<file path="config.mk">
export PLATFORM = ihp-sg13g2
export DESIGN_NAME = rom_read_arbiter_flat
export DESIGN_NICKNAME = d
export VERILOG_FILES = /design/src/rtl/rom_read_arbiter_if.sv /design/src/rtl/rom_read_arbiter.sv /design/src/flat_wrapper.sv
export SDC_FILE = /design/constraint.sdc
export NUM_CORES = 1
export LEC_CHECK = 0
export ABC_AREA = 1
export BUFFER_PORTS_ARGS = -buffer_cell sg13g2_buf_2
export CAP_MARGIN = 20
export CORE_UTILIZATION = 44
export DETAILED_ROUTE_END_ITERATION = 7
export GPL_TIMING_DRIVEN = 0
export PLACE_DENSITY = 0.78
export SYNTH_ARGS = -nofsm -noshare
export SYNTH_HDL_FRONTEND = slang
export SYNTH_SLANG_ARGS = --single-unit
export TNS_END_PERCENT = 1
</file>
<file path="constraint.sdc">
create_clock -name clk -period 0.9 [get_ports clk]
set_input_delay 0.045 -clock clk [delete_from_list [all_inputs] [get_ports clk]]
set_output_delay 0.045 -clock clk [all_outputs]
set_load 0.02 [all_outputs]
</file>
<file path="src/rtl/rom_read_arbiter_if.sv">
// Client/ROM-side bundle for rom_read_arbiter: two burst request ports, the ROM pins and FSM debug state.
// Handshake: reqN is a level held by the client; ackN pulses for one cycle, and addrN/lenN are sampled at the end of that cycle.
interface rom_read_arbiter_if #(
  parameter int AW = 5,
  parameter int DW = 8
);
  logic          req0;
  logic          req1;
  logic [AW-1:0] addr0;
  logic [AW-1:0] addr1;
  logic [AW-1:0] len0;
  logic [AW-1:0] len1;
  logic          ack0;
  logic          ack1;
  logic          rvalid0;
  logic          rvalid1;
  logic [DW-1:0] rdata0;
  logic [DW-1:0] rdata1;
  logic          done0;
  logic          done1;
  logic          rom_oe;
  logic [AW-1:0] rom_add;
  logic [DW-1:0] rom_op;
  logic [1:0]    fsm_state;

  modport slave (
    input  req0, req1, addr0, addr1, len0, len1, rom_op,
    output ack0, ack1, rvalid0, rvalid1, rdata0, rdata1, done0, done1,
           rom_oe, rom_add, fsm_state
  );

  modport master (
    output req0, req1, addr0, addr1, len0, len1, rom_op,
    input  ack0, ack1, rvalid0, rvalid1, rdata0, rdata1, done0, done1,
           rom_oe, rom_add, fsm_state
  );
endinterface

</file>
<file path="src/rtl/rom_read_arbiter.sv">
// Round-robin arbiter and burst sequencer sharing one synchronous-read ROM between two clients.
// One word is issued per cycle; data returns the following cycle to the owning client only.
module rom_read_arbiter #(
  parameter int AW = 5,
  parameter int DW = 8
) (
  input  logic               clk,
  input  logic               rst_n,
  rom_read_arbiter_if.slave  bus
);
  typedef enum logic [1:0] {
    IDLE  = 2'd0,
    ISSUE = 2'd1,
    DRAIN = 2'd2
  } state_t;

  state_t        state;
  logic          ptr;
  logic          owner;
  logic [AW-1:0] cnt;
  logic [AW-1:0] add_q;
  logic          oe_q;
  logic          rv0_q;
  logic          rv1_q;
  logic          dn0_q;
  logic          dn1_q;
  logic          grant_any;
  logic          grant_side;

  // When both request, the pointer picks; otherwise whichever is high wins.
  always_comb begin
    grant_any  = bus.req0 | bus.req1;
    grant_side = 1'b0;
    if (bus.req0 && bus.req1) grant_side = ptr;
    else                      grant_side = bus.req1;
  end

  // ack is decided in the IDLE cycle itself so the next grant can land right after DRAIN.
  assign bus.ack0 = (state == IDLE) && grant_any && !grant_side;
  assign bus.ack1 = (state == IDLE) && grant_any &&  grant_side;

  always_ff @(posedge clk or negedge rst_n) begin
    if (!rst_n) begin
      state <= IDLE;
      ptr   <= 1'b0;
      owner <= 1'b0;
      cnt   <= '0;
      add_q <= '0;
      oe_q  <= 1'b0;
      rv0_q <= 1'b0;
      rv1_q <= 1'b0;
      dn0_q <= 1'b0;
      dn1_q <= 1'b0;
    end else begin
      rv0_q <= (state == ISSUE) && !owner;
      rv1_q <= (state == ISSUE) &&  owner;
      dn0_q <= (state == ISSUE) && !owner && (cnt == '0);
      dn1_q <= (state == ISSUE) &&  owner && (cnt == '0);
      case (state)
        IDLE: begin
          if (grant_any) begin
            owner <= grant_side;
            ptr   <= ~grant_side;
            add_q <= grant_side ? bus.addr1 : bus.addr0;
            cnt   <= grant_side ? bus.len1  : bus.len0;
            oe_q  <= 1'b1;
            state <= ISSUE;
          end
        end
        ISSUE: begin
          if (cnt == '0) begin
            oe_q  <= 1'b0;
            state <= DRAIN;
          end else begin
            add_q <= add_q + AW'(1);
            cnt   <= cnt - AW'(1);
          end
        end
        DRAIN: begin
          state <= IDLE;
        end
        default: begin
          oe_q  <= 1'b0;
          state <= IDLE;
        end
      endcase
    end
  end

  assign bus.rom_oe    = oe_q;
  assign bus.rom_add   = add_q;
  assign bus.rvalid0   = rv0_q;
  assign bus.rvalid1   = rv1_q;
  assign bus.done0     = dn0_q;
  assign bus.done1     = dn1_q;
  assign bus.rdata0    = rv0_q ? bus.rom_op : {DW{1'b0}};
  assign bus.rdata1    = rv1_q ? bus.rom_op : {DW{1'b0}};
  assign bus.fsm_state = state;
endmodule

</file>
<file path="src/flat_wrapper.sv">
// flat-port wrapper written by rule: the top's interface ports become plain ports
module rom_read_arbiter_flat 
#(
  parameter int AW = 5,
  parameter int DW = 8
)
  (clk, rst_n, bus_req0, bus_req1, bus_addr0, bus_addr1, bus_len0, bus_len1, bus_rom_op, bus_ack0, bus_ack1, bus_rvalid0, bus_rvalid1, bus_rdata0, bus_rdata1, bus_done0, bus_done1, bus_rom_oe, bus_rom_add, bus_fsm_state);
  rom_read_arbiter_if #(.AW(AW), .DW(DW)) bus_i ();
  input  logic clk;
  input  logic rst_n;
  input wire logic [$bits(bus_i.req0)-1:0] bus_req0;
  input wire logic [$bits(bus_i.req1)-1:0] bus_req1;
  input wire logic [$bits(bus_i.addr0)-1:0] bus_addr0;
  input wire logic [$bits(bus_i.addr1)-1:0] bus_addr1;
  input wire logic [$bits(bus_i.len0)-1:0] bus_len0;
  input wire logic [$bits(bus_i.len1)-1:0] bus_len1;
  input wire logic [$bits(bus_i.rom_op)-1:0] bus_rom_op;
  output wire logic [$bits(bus_i.ack0)-1:0] bus_ack0;
  output wire logic [$bits(bus_i.ack1)-1:0] bus_ack1;
  output wire logic [$bits(bus_i.rvalid0)-1:0] bus_rvalid0;
  output wire logic [$bits(bus_i.rvalid1)-1:0] bus_rvalid1;
  output wire logic [$bits(bus_i.rdata0)-1:0] bus_rdata0;
  output wire logic [$bits(bus_i.rdata1)-1:0] bus_rdata1;
  output wire logic [$bits(bus_i.done0)-1:0] bus_done0;
  output wire logic [$bits(bus_i.done1)-1:0] bus_done1;
  output wire logic [$bits(bus_i.rom_oe)-1:0] bus_rom_oe;
  output wire logic [$bits(bus_i.rom_add)-1:0] bus_rom_add;
  output wire logic [$bits(bus_i.fsm_state)-1:0] bus_fsm_state;
  assign bus_i.req0 = bus_req0;
  assign bus_i.req1 = bus_req1;
  assign bus_i.addr0 = bus_addr0;
  assign bus_i.addr1 = bus_addr1;
  assign bus_i.len0 = bus_len0;
  assign bus_i.len1 = bus_len1;
  assign bus_i.rom_op = bus_rom_op;
  assign bus_ack0 = bus_i.ack0;
  assign bus_ack1 = bus_i.ack1;
  assign bus_rvalid0 = bus_i.rvalid0;
  assign bus_rvalid1 = bus_i.rvalid1;
  assign bus_rdata0 = bus_i.rdata0;
  assign bus_rdata1 = bus_i.rdata1;
  assign bus_done0 = bus_i.done0;
  assign bus_done1 = bus_i.done1;
  assign bus_rom_oe = bus_i.rom_oe;
  assign bus_rom_add = bus_i.rom_add;
  assign bus_fsm_state = bus_i.fsm_state;
  rom_read_arbiter #(.AW(AW), .DW(DW)) u_core (.clk(clk), .rst_n(rst_n), .bus(bus_i));
endmodule
</file>
# After elaboration in Yosys (flattened, before gate mapping)

Index checks and enable logic that the tools add are counted.
W data, S select, Z words.

Register bits after elaboration: 19
Bits of input ports: 32

Add/sub/neg operators: 2
Reductions and logical operators: 17
Eq/ne operators: 5
Bitwise operators: 3
Multiplexer cells: 17

Operator list:

| operator              | number |
|---|---|
| $mux W5               | 6 |
| $pmux W5 S2           | 2 |
| $mux W8               | 2 |
| $logic_and A1 B1 Y1   | 8 |
| $reduce_and A3 Y1     | 2 |
| $add A5 B1 Y5 const B | 1 |
| $logic_not A5 Y1      | 1 |
| $sub A5 B1 Y5 const B | 1 |
| $mux W2               | 2 |
| $ne A2 B2 Y1 const B  | 2 |
| $pmux W2 S2           | 1 |
| $reduce_and A2 Y1     | 2 |
| $mux W1               | 3 |
| $pmux W1 S3           | 1 |
| $eq A2 B1 Y1 const B  | 1 |
| $eq A2 B2 Y1 const B  | 1 |
| $logic_not A1 Y1      | 2 |
| $logic_not A2 Y1      | 1 |
| $ne A2 B1 Y1 const B  | 1 |
| $not A1 Y1            | 2 |
| $reduce_bool A2 Y1    | 1 |
| $or A1 B1 Y1          | 1 |

# Logic depth before layout (Yosys ltp)

Gate-level depths: netlist of run 1.

Word-level depth: 5
Gate-level depth with buffers: 9
Depth with buffers taken out: 8

# Worst setup path before layout of run 1

Ideal clock, no wire load.

Kind: reg2reg
From: register u_core.cnt[0]
To: register u_core.add_q[0] (netlist: u_core.bus.rom_add[0])
Arrival time: 0.804 ns
Clock period less this slack: 0.923 ns
Stages on the path, launching flop included: 8
Slack: -0.023 ns
Path buffers: 1
Library setup time: 0.119 ns
Path through: dfrbpq_1 > nor2_2 > nand4_1 > nand2_1 > nand2_2 > buf_8 > nand2_1 > nand2_1

Longest elaborated chain between the ends: 3

RTL lines:

| item                               | RTL line               | RTL |
|---|---|---|
| start: declaration                 | rom_read_arbiter.sv:20 | `logic [AW-1:0] cnt;` |
| start signal: assignment           | rom_read_arbiter.sv:65 | `cnt <= grant_side ? bus.len1 : bus.len0;` |
| start signal: assignment           | rom_read_arbiter.sv:76 | `cnt <= cnt - AW'(1);` |
| $logic_not A5 Y1                   | rom_read_arbiter.sv:71 | `if (cnt == '0) begin` |
| $ne A2 B2 Y1 (no source line)      | -                      |  |
| $reduce_and A3 Y1 (no source line) | -                      |  |
| end signal: assignment             | rom_read_arbiter.sv:64 | `add_q <= grant_side ? bus.addr1 : bus.addr0;` |
| end signal: assignment             | rom_read_arbiter.sv:75 | `add_q <= add_q + AW'(1);` |
| end: declaration                   | rom_read_arbiter.sv:21 | `logic [AW-1:0] add_q;` |

No other way between the ends.
A chain may end at the register's enable or synchronous reset.

# Worst setup path after layout of run 1

From: register u_core.ptr
To: register u_core.cnt[3]

Longest elaborated chain between the ends: 4

RTL lines:

| item                     | RTL line               | RTL |
|---|---|---|
| start: declaration       | rom_read_arbiter.sv:18 | `logic ptr;` |
| start signal: assignment | rom_read_arbiter.sv:63 | `ptr <= ~grant_side;` |
| $mux W1                  | rom_read_arbiter.sv:34 | `if (bus.req0 && bus.req1) grant_side = ptr;` |
| $mux W5                  | rom_read_arbiter.sv:65 |  |
| $mux W5                  | rom_read_arbiter.sv:61 | `if (grant_any) begin` |
| $pmux W5 S2              | rom_read_arbiter.sv:59 | `case (state)` |

No other way between the ends. The select of a mux whose other input is x is not followed.

==> results.md, run 1 <==
- Synthesized area: approximately 0.0022 mm^2
- Post-synth cell types: 19
- Initial core utilization: 0.460
- P_sw: about 0.0019 W
- Gpl congestion: 0.521
- Commonest non-fill, non-tap cell in the layout: buf_2
- Clock share of power: 0.074
- Max-fanout violation count: 0
- TritonRoute pass-1 iters: 4
- Total die area: roughly 0.011 mm^2
- Syn nets: between 200 and 250
- Vias per inst: a little under 5
- Clock Sinks: 19
- Final instance area: about 0.0033 mm^2
- Largest net degree at the start of global routing: 9
- Hold_buf cts: 0
- Arr. time, crit path: 1.04 ns
- Worst R2R Start: u_core.ptr$_DFFE_PN0P_
- Wire per inst: about 22 um
- Leakage: 119 nW
- CP Capture Point: u_core.cnt[3]$_DFFE_PN0P_
- FF-to-FF setup slack: -0.07 ns
- Cell Chain, Critical Path: nor2_1 > nor2b_1 > buf_2 > buf_1 > nand2b_1 > nand3_1 > nand2_1 > nand2_2 > nand2_1
- Clock transition at path regs: ~0.04 ns
- HPWL after DPL: roughly 4500 um
- Worst r2r path cells: 9
- Initial antenna violation count: 0
- Tapcell count: 0
- Overall die width: 106 um
- Violated checks: setup timing
- I/O pins: 62
- Slowest stage cell on the critical path: dfrbpq_2
- First-pass GRT wire length: around 9000 um
- CTS Buf Count: 5
- Worst-path fanout max: 3
- Worst endpoint required time: around 0.97 ns
- Post-route DRC: 0
- Vias in the first global route: around 1400
- Cell total after placement: between 200 and 300
- Cells after Synth: ~180
- Most frequent CP cell: nand2_1
- Minimum clock period: just under 1 ns
- Vias: approximately 1400
- RSZ-0062 raised after global routing: true
- I/O Buffers: between 60 and 70
- Drt total wl: between 6000 and 7000 um
- Sequential share of power: 0.360
- Syn_area_per_cell: between 10 and 15 um^2
- Multiplexer share of the synthesized area: 0
- Power per cell area: ~1600 mW/mm^2
- Largest family of logic cells by synthesized area: simple AND/OR/NAND/NOR gates
- Core area: 0.00480 mm^2
- Worst slew pin tran: 0.240 ns
- Total track usage: 0.0745
- Status: finished with violations
- Kind of critical path: reg2reg
- Setup Skew: approximately 0.0025 ns
- Area Overhead vs Synth: 50.0%
- Post-synthesis compound-gate area fraction: 0.0518
- Sequential area share after synthesis: 0.422
- CP startpoint: u_core.ptr$_DFFE_PN0P_
- Initial drt markers: ~110
- Non-Filler Instances: about 270
- H-tree levels: 2
- Max rail drop VDD: 26.8 mV
- Startpoint types: flop
- DRT antenna net count: 0
- Cell Rows: 18
- Worst min-delay path category: in2async
- Filler Cells Inserted: 251
- Post-DP Area: ~0.0028 mm^2
- Xor-xnor portion of the synthesized cell area: 0.00657
- Simple-gate share of the synthesized area: 0.426
- Max-slew headroom: 0.904
- ANT cells: 0
- Die Height: about 110 um
- Final setup margin: -0.0707 ns
- Share of cells above drive strength 1: 0.420
- Commonest cells after routing, fill and taps aside: buf_2, nand2_1, inv_1
- Max clock buf depth: 2
- Nets@finish: between 300 and 400
- Gate power share: 0.566
- Design Power: 0.00525 W
- Slew Limit Fails: 0
- Critical Path End Type: flop
- Internal Pwr Total: between 0.003 and 0.004 W
- Gr ovfl total: 0
- Switching Share: 0.364
- Final Setup Violations: 12
- Peak Freq: around 1000 MHz
- Number of max-cap violations: 0
- Clk Latency, worst-skew pair: 0.18 ns
- Fin Hold WS: approximately 0.18 ns
- Final Hold Viols: 0
- Final period util: 1.08
- #FFs+latches synth: 19
- Root Buffer: buf_4
- TritonCTS clock tree: built
- Worst R2R End: u_core.cnt[3]$_DFFE_PN0P_
- Synth warn: 1
- Max stage delay on crit path: ~0.2 ns
[power by group through the flow]
stage               Clock (W)  Combinational, W  Sequential [W]
global placement            0           0.00190         0.00193
floorplan                   0           0.00122         0.00200
detailed placement          0           0.00207         0.00189
global route         0.000430           0.00324         0.00192
CTS                  0.000392           0.00251         0.00187
finish               0.000389           0.00297         0.00189
[cells in the mapped netlist (all sizes together)]
library cell  instances  area share
a21oi                 3       0.015
nor2b                 5       0.021
a21o                  2       0.012
nor2                 11       0.038
o21ai                 5       0.021
nand2                65        0.22
dfrbpq               19        0.42
nand2b               22       0.090
nand4                 1      0.0049
buf                   5       0.024
nand3                14       0.058
inv                  28       0.070
a22oi                 1      0.0049
xor2                  1      0.0066
[registers in the layout (all words and copies together) (netlist names)]
signal                flops
u_core.bus.rom_add        5
u_core.cnt                5
u_core.bus.fsm_state      2
u_core.bus.done0          1
u_core.bus.done1          1
u_core.bus.rom_oe         1
u_core.bus.rvalid0        1
u_core.bus.rvalid1        1
u_core.owner              1
u_core.ptr                1
[stage by stage]
stage | TNS (ns) | utilization | setup slack, ns
final | -0.476 | 0.690 | -0.0707
after detailed placement | -4.52 | 0.592 | -0.405
after global placement | -2.01 | 0.577 | -0.196
after global routing | -1.27 | 0.690 | -0.147
after CTS | -0.0167 | 0.657 | -0.0119
after floorplan | -0.0459 | - | -0.00591
[worst min-delay path by stage]
| stage | from | end | slack [ns] | cells past startpoint |
|---|---|---|---|---|
| floorplan | rst_n | u_core.bus.done0$_DFF_PN0_ | 0.14 | 0 |
| global placement | u_core.owner$_DFFE_PN0P_ | u_core.bus.rvalid0$_DFF_PN0_ | 0.27 | 1 |
| detailed placement | u_core.bus.done1$_DFF_PN0_ | bus_done1 | 0.29 | 1 |
| CTS | bus_len0[4] | u_core.cnt[4]$_DFFE_PN0P_ | 0.16 | 5 |
| global route | rst_n | u_core.cnt[1]$_DFFE_PN0P_ | 0.19 | 2 |
| finish | rst_n | u_core.cnt[1]$_DFFE_PN0P_ | 0.18 | 2 |
[kinds of logic after synthesis]
| group | after synthesis |
|---|---|
| and+or+nand+nor | 118 |
| buffers and inverters | 33 |
| DFF | 19 |
| AOI/OAI and AO/OA | 11 |
| xor gates and xnor gates | 1 |
[worst max-delay path: cells and delay by family, from the launching register on]
family | cells | cell delay [ns]
flops | 1 | 0.20
simple gates | 7 | 0.45
buf+inv | 2 | 0.21
[timing repair]
item,CTS,global route
setup buffers,14,4
pin swaps,3,4
resized for setup,30,27
endpoints found under the setup margin,20,16
[cell type report]
type	count	area [um^2]	area share
Multi-Input combinational cell	130	1150	0.348
Sequential cell	19	942	0.284
Timing Repair Buffer	86	878	0.265
Inverter	28	172	0.0520
Buffer	5	88.9	0.0268
Clock buffer	5	72.6	0.0219
Clock inverter	1	5.44	0.00164
[metal layers]
layer   wire length [um]  GRT usage  share of wire
Metal5                 8          0         0.0013
Metal4               246          0          0.040
Metal3              2310      0.104           0.38
Metal2              3530      0.207           0.58
Power figures use the tool's default switching activity.
==> run 2: changes to the inputs <==
--- a/config.mk
+++ b/config.mk
@@ -11,7 +11,7 @@
 export CORE_UTILIZATION = 44
 export DETAILED_ROUTE_END_ITERATION = 7
 export GPL_TIMING_DRIVEN = 0
-export PLACE_DENSITY = 0.78
+export PLACE_DENSITY = 0.79
 export SYNTH_ARGS = -nofsm -noshare
 export SYNTH_HDL_FRONTEND = slang
 export SYNTH_SLANG_ARGS = --single-unit
==> run 2 against run 1 <==
The run still ends with setup timing unresolved. Fmax is 1.2% higher. Sequential share of layout area is 0.31 points higher. Critical path type unchanged. Routed wire length is 6.1% lower. Non-clock buffer count stayed put. Register-to-register slack hardly changed. Critical endpoint is now u_core.bus.rom_add[4]$_DFFE_PN0P_. Die area stayed put. Highest routed layer is now Metal4. First-iteration DRC count is 18% lower. Clock skew is 0.0042 ns higher. Clock power hardly changed. Final area is 1.6% lower. Hold slack worse by 0.025 ns. Largest cell class unchanged.
==> results.md, run 2 (synthesized netlist as in run 1, its figures left out) <==
- Status: finished with violations
- Violated checks: setup timing
- Setup TNS: -0.332 ns
- TritonCTS clock tree: built
- Final period util: 1.07
- I/O Buffers: about 60
- Post-route DRC: 0
- Leakage: 119 nW
- Worst endpoint required time: just under 1 ns
- Minimum clock period: between 0.9 and 1 ns
- Final Setup Violations: 10
- HPWL after DPL: 4390 um
- Area Overhead vs Synth: 47.6%
- FF/Latch Area: ~940 um^2
- RSZ-0062 raised after global routing: true
- GR Util Metal4: 0
- CP startpoint: u_core.cnt[1]$_DFFE_PN0P_
- Hold_buf cts: 0
- Kind of critical path: reg2reg
- Initial core utilization: 0.460
- Max rail drop VDD: roughly 9.4 mV
- Final Hold Viols: 0
- Vias per inst: around 5.0
- H-tree levels: 2
- Commonest non-fill, non-tap cell in the layout: buf_2
- Filler Cells Inserted: about 260
- Commonest cells after routing, fill and taps aside: buf_2, nand2_1, inv_1
- Metal3 Usage GRT: 0.110
- Dpl ws: -0.374 ns
- Most used routing layer: Metal2
- Tapcell count: 0
- Wire per inst: about 21 um
- Slew Limit Fails: 0
- Cell Rows: 18
- Total track usage: 0.0710
- Core area: 0.00480 mm^2
- Drt total wl: between 5000 and 6000 um
- Non-Filler Instances: around 270
- Peak Freq: 1040 MHz
- Initial drt markers: 92
- I/O pins: 62
- GRT Metal2 Usage: 0.183
- Worst hold start: bus_len0[4]
- Arr. time, crit path: just over 1 ns
- Clock transition at path regs: 0.04 ns
- Die Height: 106 um
- Worst-path fanout max: 2
- Final Util: 0.679
- Gpl congestion: ~0.54
- Power per cell area: around 1600 mW/mm^2
- Clock Sinks: 19
- Overall die width: roughly 110 um
- Number of max-cap violations: 0
- Vias in the first global route: ~1400
- ANT cells: 0
- Final setup margin: -0.0587 ns
- Final instance area: roughly 0.0033 mm^2
- Worst min-delay path category: in2reg
- First-pass GRT wire length: approximately 8700 um
- Vias: ~1400
- Post-DP Area: roughly 0.0028 mm^2
- Cell total after placement: 253
- Initial antenna violation count: 0
- DRT antenna net count: 0
- Critical Path End Type: flop
- Max-fanout violation count: 0
- Max-slew headroom: 0.899
- Nets@finish: 307
- Share of cells above drive strength 1: 0.387
- Max clock buf depth: 2
- CTS Buf Count: 5
- Largest net degree at the start of global routing: 9
- Footprint of the multi-input gates: between 0.001 and 0.0015 mm^2
- Startpoint types: flop
- Worst slew pin tran: 0.253 ns
- TritonRoute pass-1 iters: 4
- Setup Skew: roughly 0.0067 ns
- Worst R2R Start: u_core.cnt[1]$_DFFE_PN0P_
- Gr ovfl total: 0
- Root Buffer: buf_4
- Clk Latency, worst-skew pair: roughly 0.18 ns
- Total die area: between 0.01 and 0.015 mm^2
[run 2: per-stage QoR]
step / hold slack (ns) / total power, W
floorplan: 0.142 / 0.00322
global placement: 0.272 / 0.00382
detailed placement: 0.276 / 0.00394
CTS: 0.152 / 0.00467
global route: 0.174 / 0.00539
finish: 0.154 / 0.00507
[run 2: worst max-delay path, stage by stage, from the launching register on]
cell,delay [ns]
dfrbpq_2,0.19
nor2_2,0.08
nand4_1,0.16
nand2_1,0.07
nand2_2,0.08
buf_8,0.10
buf_8,0.07
nand2_2,0.03
nand2_2,0.05
nand2_2,0.03
[run 2: report_power, final]
group / internal (W) / switching, W
logic: 0.00134 / 0.00146
registers: 0.00170 / 0.000176
clock network: 0.000207 / 0.000183
total: 0.00325 / 0.00182
[run 2: final timing paths]
check                                                          to  slack (ns)  cells past startpoint
worst min register to register      u_core.bus.rom_oe$_DFFE_PN0P_        0.28                      1
worst max register to register  u_core.bus.rom_add[4]$_DFFE_PN0P_       -0.06                      9
worst min-delay path                    u_core.cnt[4]$_DFFE_PN0P_        0.15                      5
max in group asynchronous            u_core.bus.rvalid0$_DFF_PN0_        0.29                      3
min in group asynchronous               u_core.cnt[2]$_DFFE_PN0P_        0.19                      2
worst max-delay path            u_core.bus.rom_add[4]$_DFFE_PN0P_       -0.06                      9
[run 2: layer usage]
layer / up-vias / wire length [um] / part of all wire
Metal5: - / 0 / 0
Metal2: 575 / 3080 / 0.54
Metal3: 45 / 2320 / 0.40
Metal4: 0 / 322 / 0.056
Metal1: 755 / - / -
[run 2: area by class of cell]
type,instances,area share
clock buffer,5,0.0223
inverter,28,0.0496
clock inverter,1,0.00167
sequential,19,0.287
timing repair buffer,86,0.269
buffer,5,0.0228
multi-input combinational,130,0.347
[run 2: what timing repair did]
action	4_1_cts	5_1_grt
setup buffers	14	1
endpoints found under the hold margin	0	0
endpoints found under the setup margin	20	14
pin swaps	3	2
gates resized for setup	25	20
==> run 3: changes to the inputs <==
--- a/config.mk
+++ b/config.mk
@@ -8,10 +8,10 @@
 export ABC_AREA = 1
 export BUFFER_PORTS_ARGS = -buffer_cell sg13g2_buf_2
 export CAP_MARGIN = 20
-export CORE_UTILIZATION = 44
+export CORE_UTILIZATION = 52
 export DETAILED_ROUTE_END_ITERATION = 7
 export GPL_TIMING_DRIVEN = 0
-export PLACE_DENSITY = 0.79
+export PLACE_DENSITY = 0.87
 export SYNTH_ARGS = -nofsm -noshare
 export SYNTH_HDL_FRONTEND = slang
 export SYNTH_SLANG_ARGS = --single-unit
==> constraint.sdc (replaced) <==
create_clock -name clk -period 1.2 [get_ports clk]
set_input_delay 0.06 -clock clk [delete_from_list [all_inputs] [get_ports clk]]
set_output_delay 0.06 -clock clk [all_outputs]
set_load 0.02 [all_outputs]
==> run 3 against run 2 <==
The run now ends clean. Hold slack better by 0.015 ns. Clock skew down 0.0016 ns. Register-to-register slack better by 0.16 ns. First-iteration DRC count up 5.4%. Sequential share of layout area up 3.4 points. Final area down 11%. Total power down 37%. Clock power down 42%. Critical path depth down 2. Global-route usage up 0.74 points. Utilization up 6.2 points. Via count down 3.3%. Critical path type unchanged. Largest cell class unchanged. Highest routed layer unchanged.
==> results.md, run 3 (synthesized netlist as in run 1, its figures left out) <==
- ANT cells: 0
- Leakage: between 80 and 90 nW
- Clock transition at path regs: around 0.060 ns
- I/O pins: 62
- H-tree levels: 2
- Die Height: 100 um
- Post-route DRC: 0
- Nets@finish: 293
- Critical Path End Type: flop
- Max rail drop VDD: between 40 and 50 mV
- Final period util: 0.916
- Initial antenna violation count: 0
- Clk Latency, worst-skew pair: between 0.15 and 0.2 ns
- Power per cell area: about 1100 mW/mm^2
- Design Power: 0.00321 W
- CP Capture Point: u_core.cnt[3]$_DFFE_PN0P_
- Root Buffer: buf_2
- Cell Rows: 16
- Final setup margin: slightly above 0.1 ns
- Max-slew headroom: 0.842
- Arr. time, crit path: between 1 and 1.5 ns
- Gpl congestion: about 0.55
- Setup Skew: 0.00505 ns
- Initial core utilization: 0.563
- Gr ovfl total: 0
- Post-DP Area: approximately 0.0028 mm^2
- Clock Sinks: 19
- Setup TNS: 0 ns
- Total die area: approximately 0.010 mm^2
- Commonest cells after routing, fill and taps aside: buf_2, nand2_1, inv_1
- Overall die width: 100 um
- Worst min-delay path category: in2async
- Startpoint types: flop
- CTS Buf Count: 5
- Metal3 wire len: approximately 2600 um
- Drt total wl: around 5500 um
- Largest net degree at the start of global routing: 9
- Routed length on Metal2: 2830 um
- Peak Freq: 910 MHz
- Worst slew pin tran: between 0.3 and 0.4 ns
- Max clock buf depth: 2
- HPWL after DPL: ~4500 um
- Max-fanout violation count: 0
- Slew Limit Fails: 0
- Core area: roughly 0.004 mm^2
- Vias: 1330
- CP startpoint: u_core.bus.fsm_state[1]$_DFFE_PN0P_
- DRT antenna net count: 0
- Area Overhead vs Synth: 31.6%
- Dpl ws: -0.0551 ns
- Worst r2r path cells: 7
- Final Setup Violations: 0
- Worst-path fanout max: 8
- Final instance area: roughly 0.0029 mm^2
- Metal4 wire length: approximately 140 um
- TritonCTS clock tree: built
- Total track usage: 0.0784
- Slowest stage cell on the critical path: dfrbpq_1
- Minimum clock period: 1.10 ns
- Worst R2R End: u_core.cnt[3]$_DFFE_PN0P_
- Hold_buf cts: 0
- Cell Chain, Critical Path: nor2_1 > o21ai_1 > nand2_2 > buf_8 > buf_2 > nand2_1 > nand2_1
- Worst R2R Start: u_core.bus.fsm_state[1]$_DFFE_PN0P_
- Vias in the first global route: 1378
- Initial drt markers: between 90 and 100
- FF-to-FF setup slack: between 0.1 and 0.15 ns
- I/O Buffers: 61
- First-pass GRT wire length: about 8400 um
- Status: completed
- Vias per inst: 5.12
- Worst endpoint required time: 1.28 ns
- Share of cells above drive strength 1: 0.296
- TritonRoute pass-1 iters: 4
- Kind of critical path: reg2reg
- Number of max-cap violations: 0
- Final Hold Viols: 0
- Most frequent CP cell: nand2_1
- Commonest non-fill, non-tap cell in the layout: buf_2
- Tapcell count: 0
- Max stage delay on crit path: ~0.22 ns
- Wire per inst: roughly 21 um
run 3: cell count changes in the layout (fill, tap and decap cells not counted), moves of 2 or more:
cell / previous run / this run
nor2_1: 7 / 10
buf_4: 8 / 0
nand2_2: 13 / 1
buf_8: 7 / 1
buf_2: 64 / 69
nand2_1: 52 / 64
dfrbpq_1: 16 / 18
dfrbpq_2: 3 / 1
buf_1: 16 / 12
nor2_2: 4 / 1
run 3: timing repair:
| item | CTS | global route |
|---|---|---|
| resized for setup | 0 | 6 |
| pin swaps | 1 | 1 |
| endpoints found under the setup margin | 8 | 13 |
| gates cloned | 0 | 0 |
| setup buffers | 1 | 0 |
run 3: worst max-delay path: cells and delay by family, from the launching register on:
kind                   cells  cell delay, ns
buffers and inverters      2            0.22
DFF                        1            0.22
AOI/OAI and AO/OA          1            0.21
and+or+nand+nor            4            0.33
run 3: layout make-up:
| type | instances | area [um^2] |
|---|---|---|
| plain buffers | 5 | 52.6 |
| clock buffers | 5 | 45.4 |
| clock inverters | 1 | 5.44 |
| fillers | 199 | 1010 |
| inverters | 28 | 156 |
| multi-input cells | 130 | 1070 |
| flip-flops and latches | 19 | 933 |
| repair buffers | 72 | 639 |
run 3: routing by layer:
metal,share of wire,vias to the layer above,track usage
Metal5,0,-,0
Metal1,-,717,-
Metal3,0.46,26,0.126
Metal4,0.025,0,0.00348
Metal2,0.51,587,0.192
run 3: worst min path at each step:
| stage | slack (ns) | startpoint | to | depth (start not counted) |
|---|---|---|---|---|
| CTS | 0.16 | bus_len0[4] | u_core.cnt[4]$_DFFE_PN0P_ | 5 |
| global route | 0.16 | rst_n | u_core.bus.rvalid0$_DFF_PN0_ | 2 |
| finish | 0.17 | rst_n | u_core.bus.rvalid0$_DFF_PN0_ | 2 |
| global placement | 0.28 | u_core.owner$_DFFE_PN0P_ | u_core.bus.rvalid0$_DFF_PN0_ | 1 |
| detailed placement | 0.29 | u_core.owner$_DFFE_PN0P_ | u_core.bus.rvalid0$_DFF_PN0_ | 1 |
| floorplan | 0.16 | rst_n | u_core.bus.done0$_DFF_PN0_ | 0 |
run 3: power breakdown:
group	switching (W)	internal, W	total, W
logic	0.000934	0.000643	0.00158
registers	0.000145	0.00126	0.00141
clock network	0.000139	0.0000855	0.000225
total	0.00122	0.00199	0.00321
run 3: stage by stage:
| stage | hold WS, ns | utilization | std cells |
|---|---|---|---|
| floorplan | 0.157 | - | 182 |
| global placement | 0.278 | 0.705 | 243 |
| global route | 0.162 | 0.741 | 260 |
| detailed placement | 0.287 | 0.723 | 253 |
| finish | 0.168 | 0.741 | 260 |
| CTS | 0.163 | 0.738 | 260 |
